### config.mk
export PLATFORM = ihp-sg13g2
export DESIGN_NAME = pulse_event_arbiter
export DESIGN_NICKNAME = d
export VERILOG_FILES = /design/src/rtl/pulse_arb_pkg.sv /design/src/rtl/pulse_event_arbiter_rr_pick.sv /design/src/rtl/pulse_event_arbiter.sv
export SDC_FILE = /design/constraint.sdc
export NUM_CORES = 1
export LEC_CHECK = 0
export ABC_CLOCK_PERIOD_IN_PS = 5300
export CAP_MARGIN = 20
export CORE_UTILIZATION = 45
export DETAILED_ROUTE_END_ITERATION = 8
export DONT_BUFFER_PORTS = 1
export HOLD_SLACK_MARGIN = 0.12
export PLACE_DENSITY = 0.63
export SLEW_MARGIN = 20
export SYNTH_ARGS = -nofsm -noshare
export SYNTH_HDL_FRONTEND = slang
export SYNTH_SLANG_ARGS = --single-unit
### constraint.sdc
create_clock -name clk -period 5.3 [get_ports clk]
set_clock_uncertainty 0.2 [all_clocks]
set_input_delay 1.06 -clock clk [delete_from_list [all_inputs] [get_ports clk]]
set_output_delay 1.06 -clock clk [all_outputs]
set_load 0.02 [all_outputs]
### src/rtl/pulse_arb_pkg.sv
// Shared constants, FSM state type and index helper for the pulse event arbiter.
package pulse_arb_pkg;

  localparam int N     = 18;  // number of pulse channels
  localparam int IDX_W = 5;   // width of a channel index

  typedef enum logic {
    IDLE  = 1'b0,
    OFFER = 1'b1
  } state_e;

  // Next channel index with an explicit wrap at N-1; N is not a power of two,
  // so the natural 2^IDX_W rollover would produce out-of-range indices.
  function automatic logic [IDX_W-1:0] idx_inc(input logic [IDX_W-1:0] i);
    if (i == IDX_W'(N - 1)) return '0;
    return i + 1'b1;
  endfunction

endpackage

### src/rtl/pulse_event_arbiter_rr_pick.sv
// Combinational round-robin picker: first set request strictly after `last`,
// searching upward with wraparound modulo N.
module rr_pick
  import pulse_arb_pkg::*;
(
  input  logic [N-1:0]     req,
  input  logic [IDX_W-1:0] last,
  output logic             any,
  output logic [IDX_W-1:0] idx
);

  // Walk last+1, last+2, ... (N steps, ending on last itself); first hit wins.
  always_comb begin
    logic [IDX_W-1:0] p;
    any = 1'b0;
    idx = '0;
    p   = last;
    for (int k = 0; k < N; k++) begin
      p = idx_inc(p);
      if (req[p] && !any) begin
        any = 1'b1;
        idx = p;
      end
    end
  end

endmodule

### src/rtl/pulse_event_arbiter.sv
// Latches one-cycle event pulses from N channels as pending requests and
// serializes them onto one valid/ready event port in round-robin order.
// A pulse on a channel that is already pending (and not being accepted in
// that same cycle) is a lost event and sets the sticky overrun flag.
module pulse_event_arbiter
  import pulse_arb_pkg::*;
(
  input  logic             clk,
  input  logic             reset,
  input  logic [N-1:0]     pulse,
  input  logic             ev_ready,
  input  logic             clr_overrun,
  output logic             ev_valid,
  output logic [IDX_W-1:0] ev_idx,
  output logic [N-1:0]     pending,
  output logic             overrun
);

  state_e           state_q, state_d;
  logic [IDX_W-1:0] idx_q, idx_d;
  logic [IDX_W-1:0] last_q, last_d;
  logic [N-1:0]     pend_q, pend_d;
  logic             ovr_q, ovr_d;
  logic [N-1:0]     clr_vec;
  logic             accept;
  logic             pick_any;
  logic [IDX_W-1:0] pick_idx;

  rr_pick u_pick (
    .req  (pend_q),
    .last (last_q),
    .any  (pick_any),
    .idx  (pick_idx)
  );

  // State and datapath registers; reset drops every pending event at once.
  always_ff @(posedge clk or posedge reset) begin
    if (reset) begin
      state_q <= IDLE;
      idx_q   <= '0;
      last_q  <= IDX_W'(N - 1);
      pend_q  <= '0;
      ovr_q   <= 1'b0;
    end else begin
      state_q <= state_d;
      idx_q   <= idx_d;
      last_q  <= last_d;
      pend_q  <= pend_d;
      ovr_q   <= ovr_d;
    end
  end

  // Next-state: grant from IDLE when anything is pending, return on acceptance.
  always_comb begin
    state_d = state_q;
    case (state_q)
      IDLE:  if (pick_any) state_d = OFFER;
      OFFER: if (ev_ready) state_d = IDLE;
    endcase
  end

  // Pending/overrun update, grant capture and round-robin pointer advance.
  always_comb begin
    accept  = (state_q == OFFER) && ev_ready;
    clr_vec = '0;
    if (accept) clr_vec[idx_q] = 1'b1;
    // A pulse in the accepting cycle re-arms its own bit as a fresh event.
    pend_d  = (pend_q & ~clr_vec) | pulse;
    // Set dominates a simultaneous clear.
    ovr_d   = (|(pulse & pend_q & ~clr_vec)) | (ovr_q & ~clr_overrun);
    idx_d   = idx_q;
    last_d  = last_q;
    if (state_q == IDLE && pick_any) idx_d = pick_idx;
    if (accept) last_d = idx_q;
  end

  assign ev_valid = (state_q == OFFER);
  assign ev_idx   = idx_q;
  assign pending  = pend_q;
  assign overrun  = ovr_q;

endmodule

# Word level (Yosys, flattened, before mapping)

Index checks and enable logic that the tools add are counted.

Register bits: 30
Bits in latches: 0
RAM bits: 0
Bits in read-only memories: 0
Bits of input ports: 22
Output and inout port bits: 25
Word-level logic and storage cells: 240
Memories kept: 0

$add $sub $neg: 18
Multipliers: 0
Div/mod/pow operators: 0
Magnitude comparators: 20
Equality and inequality tests: 18
Shift-type cells: 0
Multiplexer cells: 132
Bitwise logic cells: 9
Reductions and logical operators: 38

Operator list:

| cell                                                               | number |
|---|---|
| 2-to-1 mux 5 bit                                                   | 54 |
| less-than comparator 5 x 6 -> 1 bit (second input constant)        | 19 |
| adder 5 x 1 -> 5 bit (second input constant)                       | 18 |
| binary-select mux 1 bit (select 5 bit)                             | 18 |
| equality test 5 bit (second input constant)                        | 18 |
| 2-to-1 mux 1 bit                                                   | 57 |
| AND 18 bit                                                         | 3 |
| logical AND 1 bit                                                  | 20 |
| 2-to-1 mux 18 bit                                                  | 1 |
| inverter 18 bit                                                    | 1 |
| OR 18 bit                                                          | 1 |
| OR reduction 18 bit                                                | 1 |
| logical NOT 1 bit                                                  | 17 |
| demux 1 bit (select 5 bit)                                         | 1 |
| greater-or-equal comparator 5 x 1 -> 1 bit (second input constant) | 1 |
| inverter 1 bit                                                     | 2 |
| case mux 1 bit (2 select lines)                                    | 1 |
| AND 1 bit                                                          | 1 |
| OR 1 bit                                                           | 1 |

# Logic depth before layout (Yosys ltp)

Gate-level depths: netlist of the first run.

Word-level depth: 60
Gate-level depth with buffers: 18
Depth with buffers taken out: 11

# By module

A second synthesis of the first run with hierarchy kept.

Cell total of the unflattened synthesis: 1,118
Area total of the unflattened synthesis: 13,083.6 um^2

By module, submodules not included:

| module              | instances | cells each | area an instance (um^2) | sequential area each (um^2) |
|---|---|---|---|---|
| rr_pick             | 1         | 980        | 10,445.6                | 0.0 |
| pulse_event_arbiter | 1         | 138        | 2,638.0                 | 1,469.7 |

# Worst setup path after synthesis of the first run

Ideal clock, no wire load.

Path type: register to register
Start point: register last_q[1]
End point: register idx_q[2], in the netlist ev_idx[2]
Library setup time: 0.129 ns
Data arrival time: 2.178 ns
Data required time: 4.971 ns
Slack: 2.793 ns
Cell stages (with the launch flop): 16
Buffers on the path: 4
Clock period less this slack: 2.507 ns
Path through: dfrbpq_1 > buf_16 > buf_8 > nand2b_1 > nor2_1 > nor4_1 > and2_1 > mux2_1 > a221oi_1 > and4_1 > buf_8 > nand4_1 > o21ai_1 > buf_8 > a221oi_1 > a22oi_1

Cells in the longest elaborated chain, start to end: 59
Elaborated cells between the ends (all ways): 179
Those cells by class: add/sub (18); eq/ne (18); mux (108); reduce/logical (35)

Ends and longest elaborated chain:

| item                                                                          | RTL line                  | RTL |
|---|---|---|
| start, declared                                                               | pulse_event_arbiter.sv:21 | `logic [IDX_W-1:0] last_q, last_d;` |
| start signal, assigned                                                        | pulse_event_arbiter.sv:41 | `last_q <= IDX_W'(N - 1);` |
| start signal, assigned                                                        | pulse_event_arbiter.sv:47 | `last_q <= last_d;` |
| parallel branches: the longest is 2 deep, another holds adder 5 x 1 -> 5 bit  | --                        |  |
| 2-to-1 mux 5 bit *                                                            | pulse_arb_pkg.sv:16       | `return i + 1'b1;` |
| parallel branches: the longest is 56 deep, another holds adder 5 x 1 -> 5 bit | --                        |  |
| end signal, assigned                                                          | pulse_event_arbiter.sv:46 | `idx_q <= idx_d;` |
| end, declared                                                                 | pulse_event_arbiter.sv:20 | `logic [IDX_W-1:0] idx_q, idx_d;` |

Every way passes the cells marked *. The select of a mux whose other input is x is not followed.
A chain may end at the register's enable or synchronous reset.

# Worst setup path after layout of the first run

Start point: register last_q[0]
End point: register idx_q[3], in the netlist ev_idx[3]

The elaborated chain is that of the path after synthesis.

==> flow_metrics.py, run 1 <==
metrics = {
    "sta": {
        "drv_fanout": 0,
        "fmax_ghz": 0.2573,
        "finalHoldViolCount": 0,
        "rsz0062_at_grt": "no",
        "fin_setup_tns_ns": 0,
        "drv_slew": 0,
        "slew_headroom_pct": 73.46,
        "fin_crit_ns": 3.886,
        "period_share_pct": 73.33,
        "worst_pin_slew_ns": 0.6655,
        "setup_viol": 0,
    },
    "place": {
        "dp_hpwl_mm": 35.01,
        "gp_congestion": 0.7497,
        "io_buffers": 0,
    },
    "worst_setup_path": {
        "critPathLaunchType": "register",
        "crit_top_cell": "buf_1",
        "slowest_delay_ns": 0.40,
        "cp.arrival_ns": 3.72,
        "crit_slowest_cell": "nor4_2",
        "crit_chain": "buf_1 -> buf_1 -> buf_1 -> nor2b_1 -> nor2_1 -> nor4_2 -> mux2_1 -> a22oi_1 -> a21o_1 -> and4_1 -> nand4_1 -> o21ai_1 -> buf_1 -> a221oi_1 -> a22oi_1",
        "end_kind": "register",
        "cp_max_fo": 8,
        "reg2reg_depth": 15,
        "required_ns": 5.13,
        "crit_type": "register to register",
    },
    "floorplanning": {
        "core_um2": 27070,
        "nWellTaps": 0,
        "die_w_um": 202.3,
        "initial_core_util_pct": 46.51,
        "num_rows": 43,
        "die_y_um": 202.3,
        "io_pins": 47,
        "dieArea_um2": 40920,
    },
    "grt": {
        "grt_pass1_wl_mm": 63.94,
        "grt_max_degree": 9,
        "antenna_found_initial": 0,
        "grt_overflow": 0,
        "first_global_vias": 8630,
        "grtUsageTotal_pct": 13.75,
    },
    "finish": {
        "area_delta_synth_final_pct": -2.680,
        "drive_above_1_share_pct": 2.244,
        "num_antenna_cells": 0,
        "nFillCells": 1813,
        "fin_util_pct": 45.27,
        "finalNetCount": 1136,
    },
    "worst_hold_path": {
        "hp-class": "register to register",
        "min_path_cells": 2,
    },
    "cts": {
        "cts.clk_slew.worst_paths_ns": 0.03,
        "htree_levels": 3,
        "cts-root-buf": "buf_8",
        "cts_buffer_depth": 2,
        "clock_latency_ns": 0.17,
        "clock_sinks": 30,
        "cts_setup_buffers": 0,
        "cts_made_buffers": 9,
        "cts_tree": "done",
        "cts_resized": 0,
        "hold_buffers": 0,
    },
    "yosys": {
        "yosys.area_share.simple_pct": 36.52,
        "synthCells": 1122,
        "synth_top_area_cell": "dfrbpq_1",
        "synth_top_flop_cell": "dfrbpq_1",
        "synth_xor_area_share_pct": 1.153,
        "synth_common_cells": "116 x o21ai_1, 95 x nand2_1, 94 x a21oi_1",
        "netlist_area_um2": 12590,
        "yosys_warnings": 1,
        "postSynthAreaPerCell_um2": 11.22,
        "synth_area_leaders": "dfrbpq_1 12%, o21ai_1 8.4%, a21oi_1 6.8%",
        "synth_compound_gate_area_share_pct": 30.22,
        "synthMuxAreaShare_pct": 7.883,
        "yosysMostFrequentCell": "o21ai_1",
        "yosysTopAreaCellShare_pct": 11.67,
        "syn-num-nets": 1144,
        "synth-seq-cells": 30,
        "ys_seq_area_share_pct": 11.67,
        "ys_types": 36,
        "synth_comb_area_leader": "simple AND/OR/NAND/NOR gates",
    },
    "drt": {
        "drtPass1Iterations": 5,
        "ant_nets": 0,
        "wl_mm": 43.73,
        "drt_iter0_drc": 1252,
        "drt-metal2-wl_mm": 16.29,
        "dr_wl_metal3_mm": 20.19,
        "wl_per_cell_um": 39.25,
        "vias": 9371,
        "drc_errors": 0,
        "dr_wl_metal4_mm": 6.306,
        "viasPerCell": 8.412,
    },
    "status": {
        "status": "complete, no violations",
    },
    "job": {
        "maxCapViolations": 0,
    },
}
## placed cells by master, fill, tap and decap left out, drive strengths merged, types with 7 or more instances in the layout
cell type | netlist | routed
or3 | 13 | 13
nand3b | 13 | 13
o21ai | 116 | 116
nand2 | 98 | 98
nand3 | 59 | 59
nor2 | 95 | 95
a21o | 38 | 38
and2 | 40 | 40
nand2b | 35 | 35
a21oi | 94 | 94
or2 | 34 | 34
nor3 | 38 | 38
nor2b | 27 | 27
nand4 | 16 | 16
and4 | 12 | 12
xnor2 | 8 | 8
a221oi | 55 | 55
nor4 | 16 | 16
dfrbpq | 30 | 30
a22oi | 57 | 57
inv | 33 | 35
mux2 | 40 | 40
buf | 134 | 124
mux4 | 7 | 7
and3 | 11 | 11
## registers in the layout, indices dropped and copies added (netlist names)
signal / cells
last_q: 5
overrun: 1
ev_valid: 1
pending: 18
ev_idx: 5
## worst max-delay path, delay by kind of cell, from the launching register on
kind	cells	cell delay [ns]
simple gates	5	1.31
compound gates	5	0.86
buf+inv	4	0.84
flops	1	0.28
mux	1	0.25
## cell type report
type                       instances  area [um^2]  area share (%)
multi-input combinational        925         9542           77.86
sequential                        30         1470           11.99
timing repair buffer             115        834.6           6.811
clock buffer                       9        212.3           1.732
inverter                          33        185.1           1.510
clock inverter                     2        10.89         0.08884
## path summary, 6_finish.rpt
kind / start / slack [ns] / to
setup / recovery: last_q[0] / 1.41 / ev_idx[3]
hold / removal: last_q[4] / 0.16 / last_q[4]
setup reg to reg: last_q[0] / 1.41 / ev_idx[3]
hold reg to reg: last_q[4] / 0.16 / last_q[4]
max in group asynchronous: reset / 3.25 / pending[11]
min in group asynchronous: reset / 0.96 / pending[2]
## per-layer routing
layer | share of wire, % | up-vias | track usage (%)
Metal1 | - | 4064 | -
Metal2 | 37 | 4349 | 30.76
Metal3 | 46 | 869 | 22.32
Metal5 | 2.1 | - | 0.6593
Metal4 | 14 | 89 | 2.320
## metrics by stage
stage	hold slack (ns)	worst slack, ns	cells	cell area (um^2)
final	0.1645	1.414	1114	12250
after global routing	0.2127	1.243	1114	12250
after CTS	0.1664	1.556	1114	12250
after detailed placement	0.1580	1.605	1103	12030
after global placement	0.1554	1.643	1103	12030
after floorplan	0.1593	2.793	1122	12590
## logic make-up (layout without fill, tap and decap cells)
kind of cell | after synthesis | count (layout)
mux | 47 | 47
buf+inv | 167 | 159
flops | 30 | 30
xor+xnor | 10 | 10
simple gates | 508 | 508
compound gates | 360 | 360
Power of run 1 is not shown: default switching activity piles up to over one toggle a cycle in this logic, so the estimate is an artifact.
==> run 2, diff against run 1 <==
Settings changed: ABC_AREA set to 1, ABC_CLOCK_PERIOD_IN_PS 5300 to 3490, PLACE_DENSITY 0.63 to 0.66.
Clock period 5.3 ns to 3.49 ns, I/O delays scaled along.
==> run 2 against run 1 <==
The run now ends with negative setup slack unresolved. Setup slack got worse by 1.8 ns. Routed wire length fell by 36%. Non-clock buffer count rose by 270. Register-to-register slack got worse by 1.8 ns. Final cell count rose by 20%. First-iteration DRC count fell by 61%. Core utilization rose by 17 points. Via count fell by 18%. Worst hold slack improved by 0.039 ns. Die area fell by 22%. Global-route usage fell by 1.7 points. Critical path depth rose by 27. Largest cell class unchanged.
==> flow_metrics.py, run 2 <==
metrics = {
    "yosys": {
        "synth_top_flop_cell": "dfrbpq_1",
        "synth_top_area_cell": "dfrbpq_1",
        "synth_area_leaders": "dfrbpq_1 16%, nand2_1 16%, o21ai_1 13%",
        "ys_types": 31,
        "postSynthAreaPerCell_um2": 9.570,
        "synth-seq-cells": 30,
        "netlist_area_um2": 9235,
        "yosys_warnings": 1,
        "ys_seq_area_share_pct": 15.91,
        "synth_common_cells": "198 x nand2_1, 141 x inv_1, 132 x o21ai_1",
        "yosysMostFrequentCell": "nand2_1",
        "yosysTopAreaCellShare_pct": 15.91,
        "syn-num-nets": 987,
        "synthCells": 965,
    },
    "worst_setup_path": {
        "slowest_delay_ns": 0.24,
        "cp.arrival_ns": 3.73,
        "crit_slowest_cell": "dfrbpq_2",
        "cp_max_fo": 6,
        "critPathLaunchType": "register",
        "end_kind": "register",
        "crit_top_cell": "nand2_2",
        "crit_type": "register to register",
        "required_ns": 3.34,
    },
    "grt": {
        "grt_max_degree": 9,
        "antenna_found_initial": 0,
        "grtUsageTotal_pct": 12.05,
        "grt_overflow": 0,
        "grt_pass1_wl_mm": 44.02,
        "first_global_vias": 7203,
    },
    "cts": {
        "cts_tree": "done",
        "hold_buffers": 0,
        "cts_buffer_depth": 2,
        "clock_sinks": 30,
        "htree_levels": 3,
        "cts.clk_slew.worst_paths_ns": 0.02,
        "clock_latency_ns": 0.17,
        "cts_made_buffers": 9,
        "cts-root-buf": "buf_8",
    },
    "sta": {
        "fin_crit_ns": 3.884,
        "period_share_pct": 111.3,
        "drv_fanout": 0,
        "post-route-worst-setup-slack_ns": -0.3935,
        "rsz0062_at_grt": "yes",
        "worst_pin_slew_ns": 0.2996,
        "fmax_ghz": 0.2575,
        "drv_slew": 0,
        "slew_headroom_pct": 88.05,
        "setup_viol": 6,
        "finalHoldViolCount": 0,
    },
    "drt": {
        "wl_per_cell_um": 21.09,
        "drtPass1Iterations": 7,
        "drc_errors": 0,
        "drt_iter0_drc": 492,
        "viasPerCell": 5.761,
        "ant_nets": 0,
        "vias": 7697,
        "wl_mm": 28.18,
    },
    "place": {
        "dp_hpwl_mm": 23.08,
        "dp_slack_ns": -0.5090,
        "gp_congestion": 0.5570,
        "io_buffers": 0,
    },
    "floorplanning": {
        "die_y_um": 178.3,
        "num_rows": 37,
        "core_um2": 19940,
        "io_pins": 47,
        "initial_core_util_pct": 46.32,
        "dieArea_um2": 31780,
        "die_w_um": 178.3,
        "nWellTaps": 0,
    },
    "finish": {
        "num_antenna_cells": 0,
        "final_cell_mix": "344 x buf_1, 175 x nand2_1, 132 x inv_1, 132 x o21ai_1, 79 x nor2_1",
        "drive_above_1_share_pct": 15.19,
        "area_delta_synth_final_pct": 34.15,
        "finalNetCount": 1358,
        "nFillCells": 1227,
        "final_common_cell": "buf_1",
        "largest_reg_flops": 18,
    },
    "status": {
        "violations": "negative setup slack",
        "status": "complete, but fails checks",
    },
    "worst_hold_path": {
        "hp-class": "register to register",
    },
    "job": {
        "maxCapViolations": 0,
    },
}
-- run 2: cell count changes after synthesis, sizes merged, moves of 36 or more --
cell and delta:
a221oi -50, a22oi -51, and2 -36, buf -109, inv +118, mux2 -40, nand2 +154
-- run 2: cell type report --
cell class	instances	area, um^2	share of cell area, %
multi-input cells	759	6900	55.70
repair buffers	385	2908	23.48
flip-flops and latches	30	1475	11.91
inverters	151	881.8	7.118
clock buffers	9	212.3	1.714
clock inverters	2	10.89	0.08787
-- run 2: critical path: cells and delay by family (launching register included) --
| family | cells | cell delay, ns |
|---|---|---|
| XOR/XNOR | 2 | 0.29 |
| AO/OA/AOI/OAI | 9 | 0.79 |
| AND/OR/NAND/NOR | 23 | 1.70 |
| flip-flops | 1 | 0.24 |
| buffers and inverters | 8 | 0.52 |
-- run 2: through the flow --
step / TNS [ns] / cell area, um^2 / hold slack [ns] / utilization (%) / instances
CTS: -1.233 / 12200 / 0.2009 / 61.21 / 1321
global route: -4.309 / 12390 / 0.2288 / 62.13 / 1336
global placement: -2.375 / 11490 / 0.1828 / 57.65 / 1275
detailed placement: -2.845 / 11490 / 0.2017 / 57.65 / 1275
floorplan: -2.049 / 9313 / 0.1097 / - / 965
finish: -2.251 / 12390 / 0.2039 / 62.13 / 1336
-- run 2: worst paths after layout --
check	start	to	slack [ns]	cells past startpoint
min in group asynchronous	reset	last_q[1]	0.61	1
max	last_q[0]	ev_idx[4]	-0.39	42
max reg2reg	last_q[0]	ev_idx[4]	-0.39	42
min	last_q[3]	last_q[3]	0.20	3
max in group asynchronous	reset	ev_valid	1.80	4
min reg2reg	last_q[3]	last_q[3]	0.20	3
-- run 2: kinds of logic (layout without fill, tap and decap cells) --
| family | after synthesis | in the layout | share of synthesized area (%) |
|---|---|---|---|
| xor+xnor | 9 | 9 | 1.415 |
| flops | 30 | 30 | 15.91 |
| buf+inv | 176 | 547 | 12.08 |
| simple gates | 511 | 511 | 46.13 |
| compound gates | 239 | 239 | 24.46 |
-- run 2: what timing repair did --
action                                 4_1_cts  5_1_grt
pin swaps                                   31       35
resized for setup                           63       22
gates cloned                                 0        0
setup buffers                               35       16
setup endpoints to repair                    6        6
endpoints found under the hold margin        0        0
-- run 2: per-layer routing --
layer | GRT usage, % | wire length (um) | up-vias
Metal5 | 0 | 65 | -
Metal4 | 0.8254 | 2827 | 8
Metal3 | 18.56 | 12270 | 411
Metal2 | 30.10 | 13020 | 3379
Metal1 | - | - | 3899
Power of run 2 is left out for the same reason.
==> run 3, diff against run 2 <==
Settings changed: SYNTH_HIERARCHICAL set to 1.
==> run 3 against run 2 <==
The run still ends with negative setup slack unresolved. First-iteration DRC count rose by 37%. Setup slack worse by 0.18 ns. Critical path depth increased by 7. Sequential share of layout area fell by 0.37 points. Worst hold slack lost 0.065 ns. Clock-buffer cell count increased by 5. Global-route usage rose by 0.46 points. Core utilization rose by 1.7 points. Sequential cell count stayed put. Area after synthesis rose by 0.43%. Critical endpoint is now ev_idx[0].
==> flow_metrics.py, run 3 <==
metrics = {
    "cts": {
        "clock_latency_ns": 0.17,
        "htree_levels": 3,
        "cts-root-buf": "buf_8",
        "cts_tree": "done",
        "clock_sinks": 30,
        "cts_made_buffers": 9,
        "cts.clk_slew.worst_paths_ns": 0.03,
        "cts_buffer_depth": 2,
    },
    "finish": {
        "largest_reg_flops": 18,
        "nFillCells": 1238,
        "num_antenna_cells": 0,
        "drive_above_1_share_pct": 12.90,
        "finalNetCount": 1412,
        "final_common_cell": "buf_1",
        "final_cell_mix": "400 x buf_1, 193 x nand2_1, 127 x inv_1",
        "area_delta_synth_final_pct": 37.68,
    },
    "yosys": {
        "synth_top_flop_cell": "dfrbpq_1",
        "yosysMostFrequentCell": "nand2_1",
        "postSynthAreaPerCell_um2": 9.503,
        "yosys_warnings": 4,
        "synth_top_area_cell": "nand2_1",
        "synth_common_cells": "216 x nand2_1, 135 x inv_1, 127 x nor2_1",
        "ys_types": 32,
        "netlist_area_um2": 9275,
        "yosysTopAreaCellShare_pct": 16.90,
        "synthCells": 976,
        "syn-num-nets": 998,
        "synth-seq-cells": 30,
        "ys_seq_area_share_pct": 15.85,
        "synth_area_leaders": "nand2_1 17%, dfrbpq_1 16%, o21ai_1 11%",
    },
    "floorplanning": {
        "core_um2": 20010,
        "nWellTaps": 0,
        "die_w_um": 178.6,
        "io_pins": 47,
        "dieArea_um2": 31890,
        "die_y_um": 178.6,
        "num_rows": 37,
        "initial_core_util_pct": 46.36,
    },
    "drt": {
        "drtPass1Iterations": 4,
        "drc_errors": 0,
        "dr_wl_metal3_mm": 12.55,
        "drt_iter0_drc": 674,
        "vias": 8002,
        "ant_nets": 0,
        "viasPerCell": 5.736,
        "wl_mm": 29.45,
        "drt-metal2-wl_mm": 13.70,
        "wl_per_cell_um": 21.11,
        "dr_wl_metal4_mm": 3.173,
    },
    "sta": {
        "drv_fanout": 0,
        "worst_pin_slew_ns": 0.3322,
        "fmax_ghz": 0.2460,
        "finalHoldViolCount": 0,
        "post-route-worst-setup-slack_ns": -0.5750,
        "rsz0062_at_grt": "yes",
        "period_share_pct": 116.5,
        "slew_headroom_pct": 86.75,
        "fin_crit_ns": 4.065,
        "setup_viol": 6,
        "drv_slew": 0,
    },
    "worst_hold_path": {
        "hp-class": "register to register",
    },
    "worst_setup_path": {
        "crit_slowest_cell": "dfrbpq_1",
        "crit_top_cell": "nand2_2",
        "end_kind": "register",
        "r2r_slack_ns": -0.58,
        "crit_type": "register to register",
        "cp.arrival_ns": 3.91,
        "cp_max_fo": 7,
        "critPathLaunchType": "register",
        "required_ns": 3.33,
        "slowest_delay_ns": 0.18,
    },
    "place": {
        "gp_congestion": 0.5610,
        "dp_hpwl_mm": 24.06,
        "dp_slack_ns": -0.5769,
        "io_buffers": 0,
    },
    "grt": {
        "grt_pass1_wl_mm": 45.81,
        "grtUsageTotal_pct": 12.51,
        "antenna_found_initial": 0,
        "first_global_vias": 7338,
        "grt_max_degree": 9,
        "grt_overflow": 0,
    },
    "job": {
        "maxCapViolations": 0,
    },
    "status": {
        "status": "complete, but fails checks",
        "violations": "negative setup slack",
    },
}
[run 3: changes by cell type in the layout (fill, tap and decap cells not counted), sizes merged, moves of 9 or more]
cell   previous run  this run
buf             394       440
inv             153       144
nand2           252       261
nor2            102       133
o21ai           132       112
[run 3: final timing paths]
check	to	startpoint	cells past startpoint
min in group asynchronous	pending[17]	reset	1
max	ev_idx[0]	last_q[0]	49
max reg2reg	ev_idx[0]	last_q[0]	49
min reg2reg	last_q[2]	last_q[2]	2
max in group asynchronous	last_q[2]	reset	3
min	last_q[2]	last_q[2]	2
[run 3: repair_timing]
| action | in CTS | in global routing |
|---|---|---|
| pin swaps | 30 | 36 |
| endpoints found under the setup margin | 6 | 6 |
| endpoints found under the hold margin | 1 | 0 |
| setup buffers | 57 | 26 |
| hold buffers | 1 | 0 |
| gates resized for setup | 44 | 29 |
[run 3: layout make-up]
class	instances	area, um^2	share of cell area [%]
multi-input cells	780	7034	55.09
repair buffers	427	3199	25.05
flip-flops and latches	30	1473	11.54
inverters	142	803.8	6.294
clock buffers	14	248.6	1.947
clock inverters	2	10.89	0.08525
[run 3: per-stage QoR]
step           hold slack [ns]  area (um^2)  cells  setup TNS, ns  utilization [%]
2_1_floorplan          0.06788         9292    976         -2.958                -
3_3_place_gp           0.09183        11610   1296         -2.946            58.04
3_5_place_dp           0.09433        11610   1296         -3.302            58.04
4_1_cts                 0.1402        12490   1370         -2.305            62.44
5_1_grt                 0.1628        12770   1395         -5.806            63.83
6_report                0.1392        12770   1395         -3.354            63.83
[run 3: logic make-up after synthesis]
logic type	share of synthesized area, %
AO/OA/AOI/OAI	21.99
XOR/XNOR	0.4695
buffers and inverters	10.99
flip-flops	15.85
multiplexers	0.3912
AND/OR/NAND/NOR	50.31
[run 3: layer usage]
layer   track usage (%)  vias up  part of all wire [%]
Metal4           0.4967        2                    11
Metal5                0        -                 0.061
Metal2            32.10     3571                    47
Metal1                -     4021                     -
Metal3            18.88      408                    43
[run 3: worst max-delay path, delay by kind of cell (launching register included)]
kind,cells,cell delay [ns]
flip-flops,1,0.18
AO/OA/AOI/OAI,4,0.35
AND/OR/NAND/NOR,30,1.97
buffers and inverters,15,1.24
Power of run 3 is left out for the same reason.
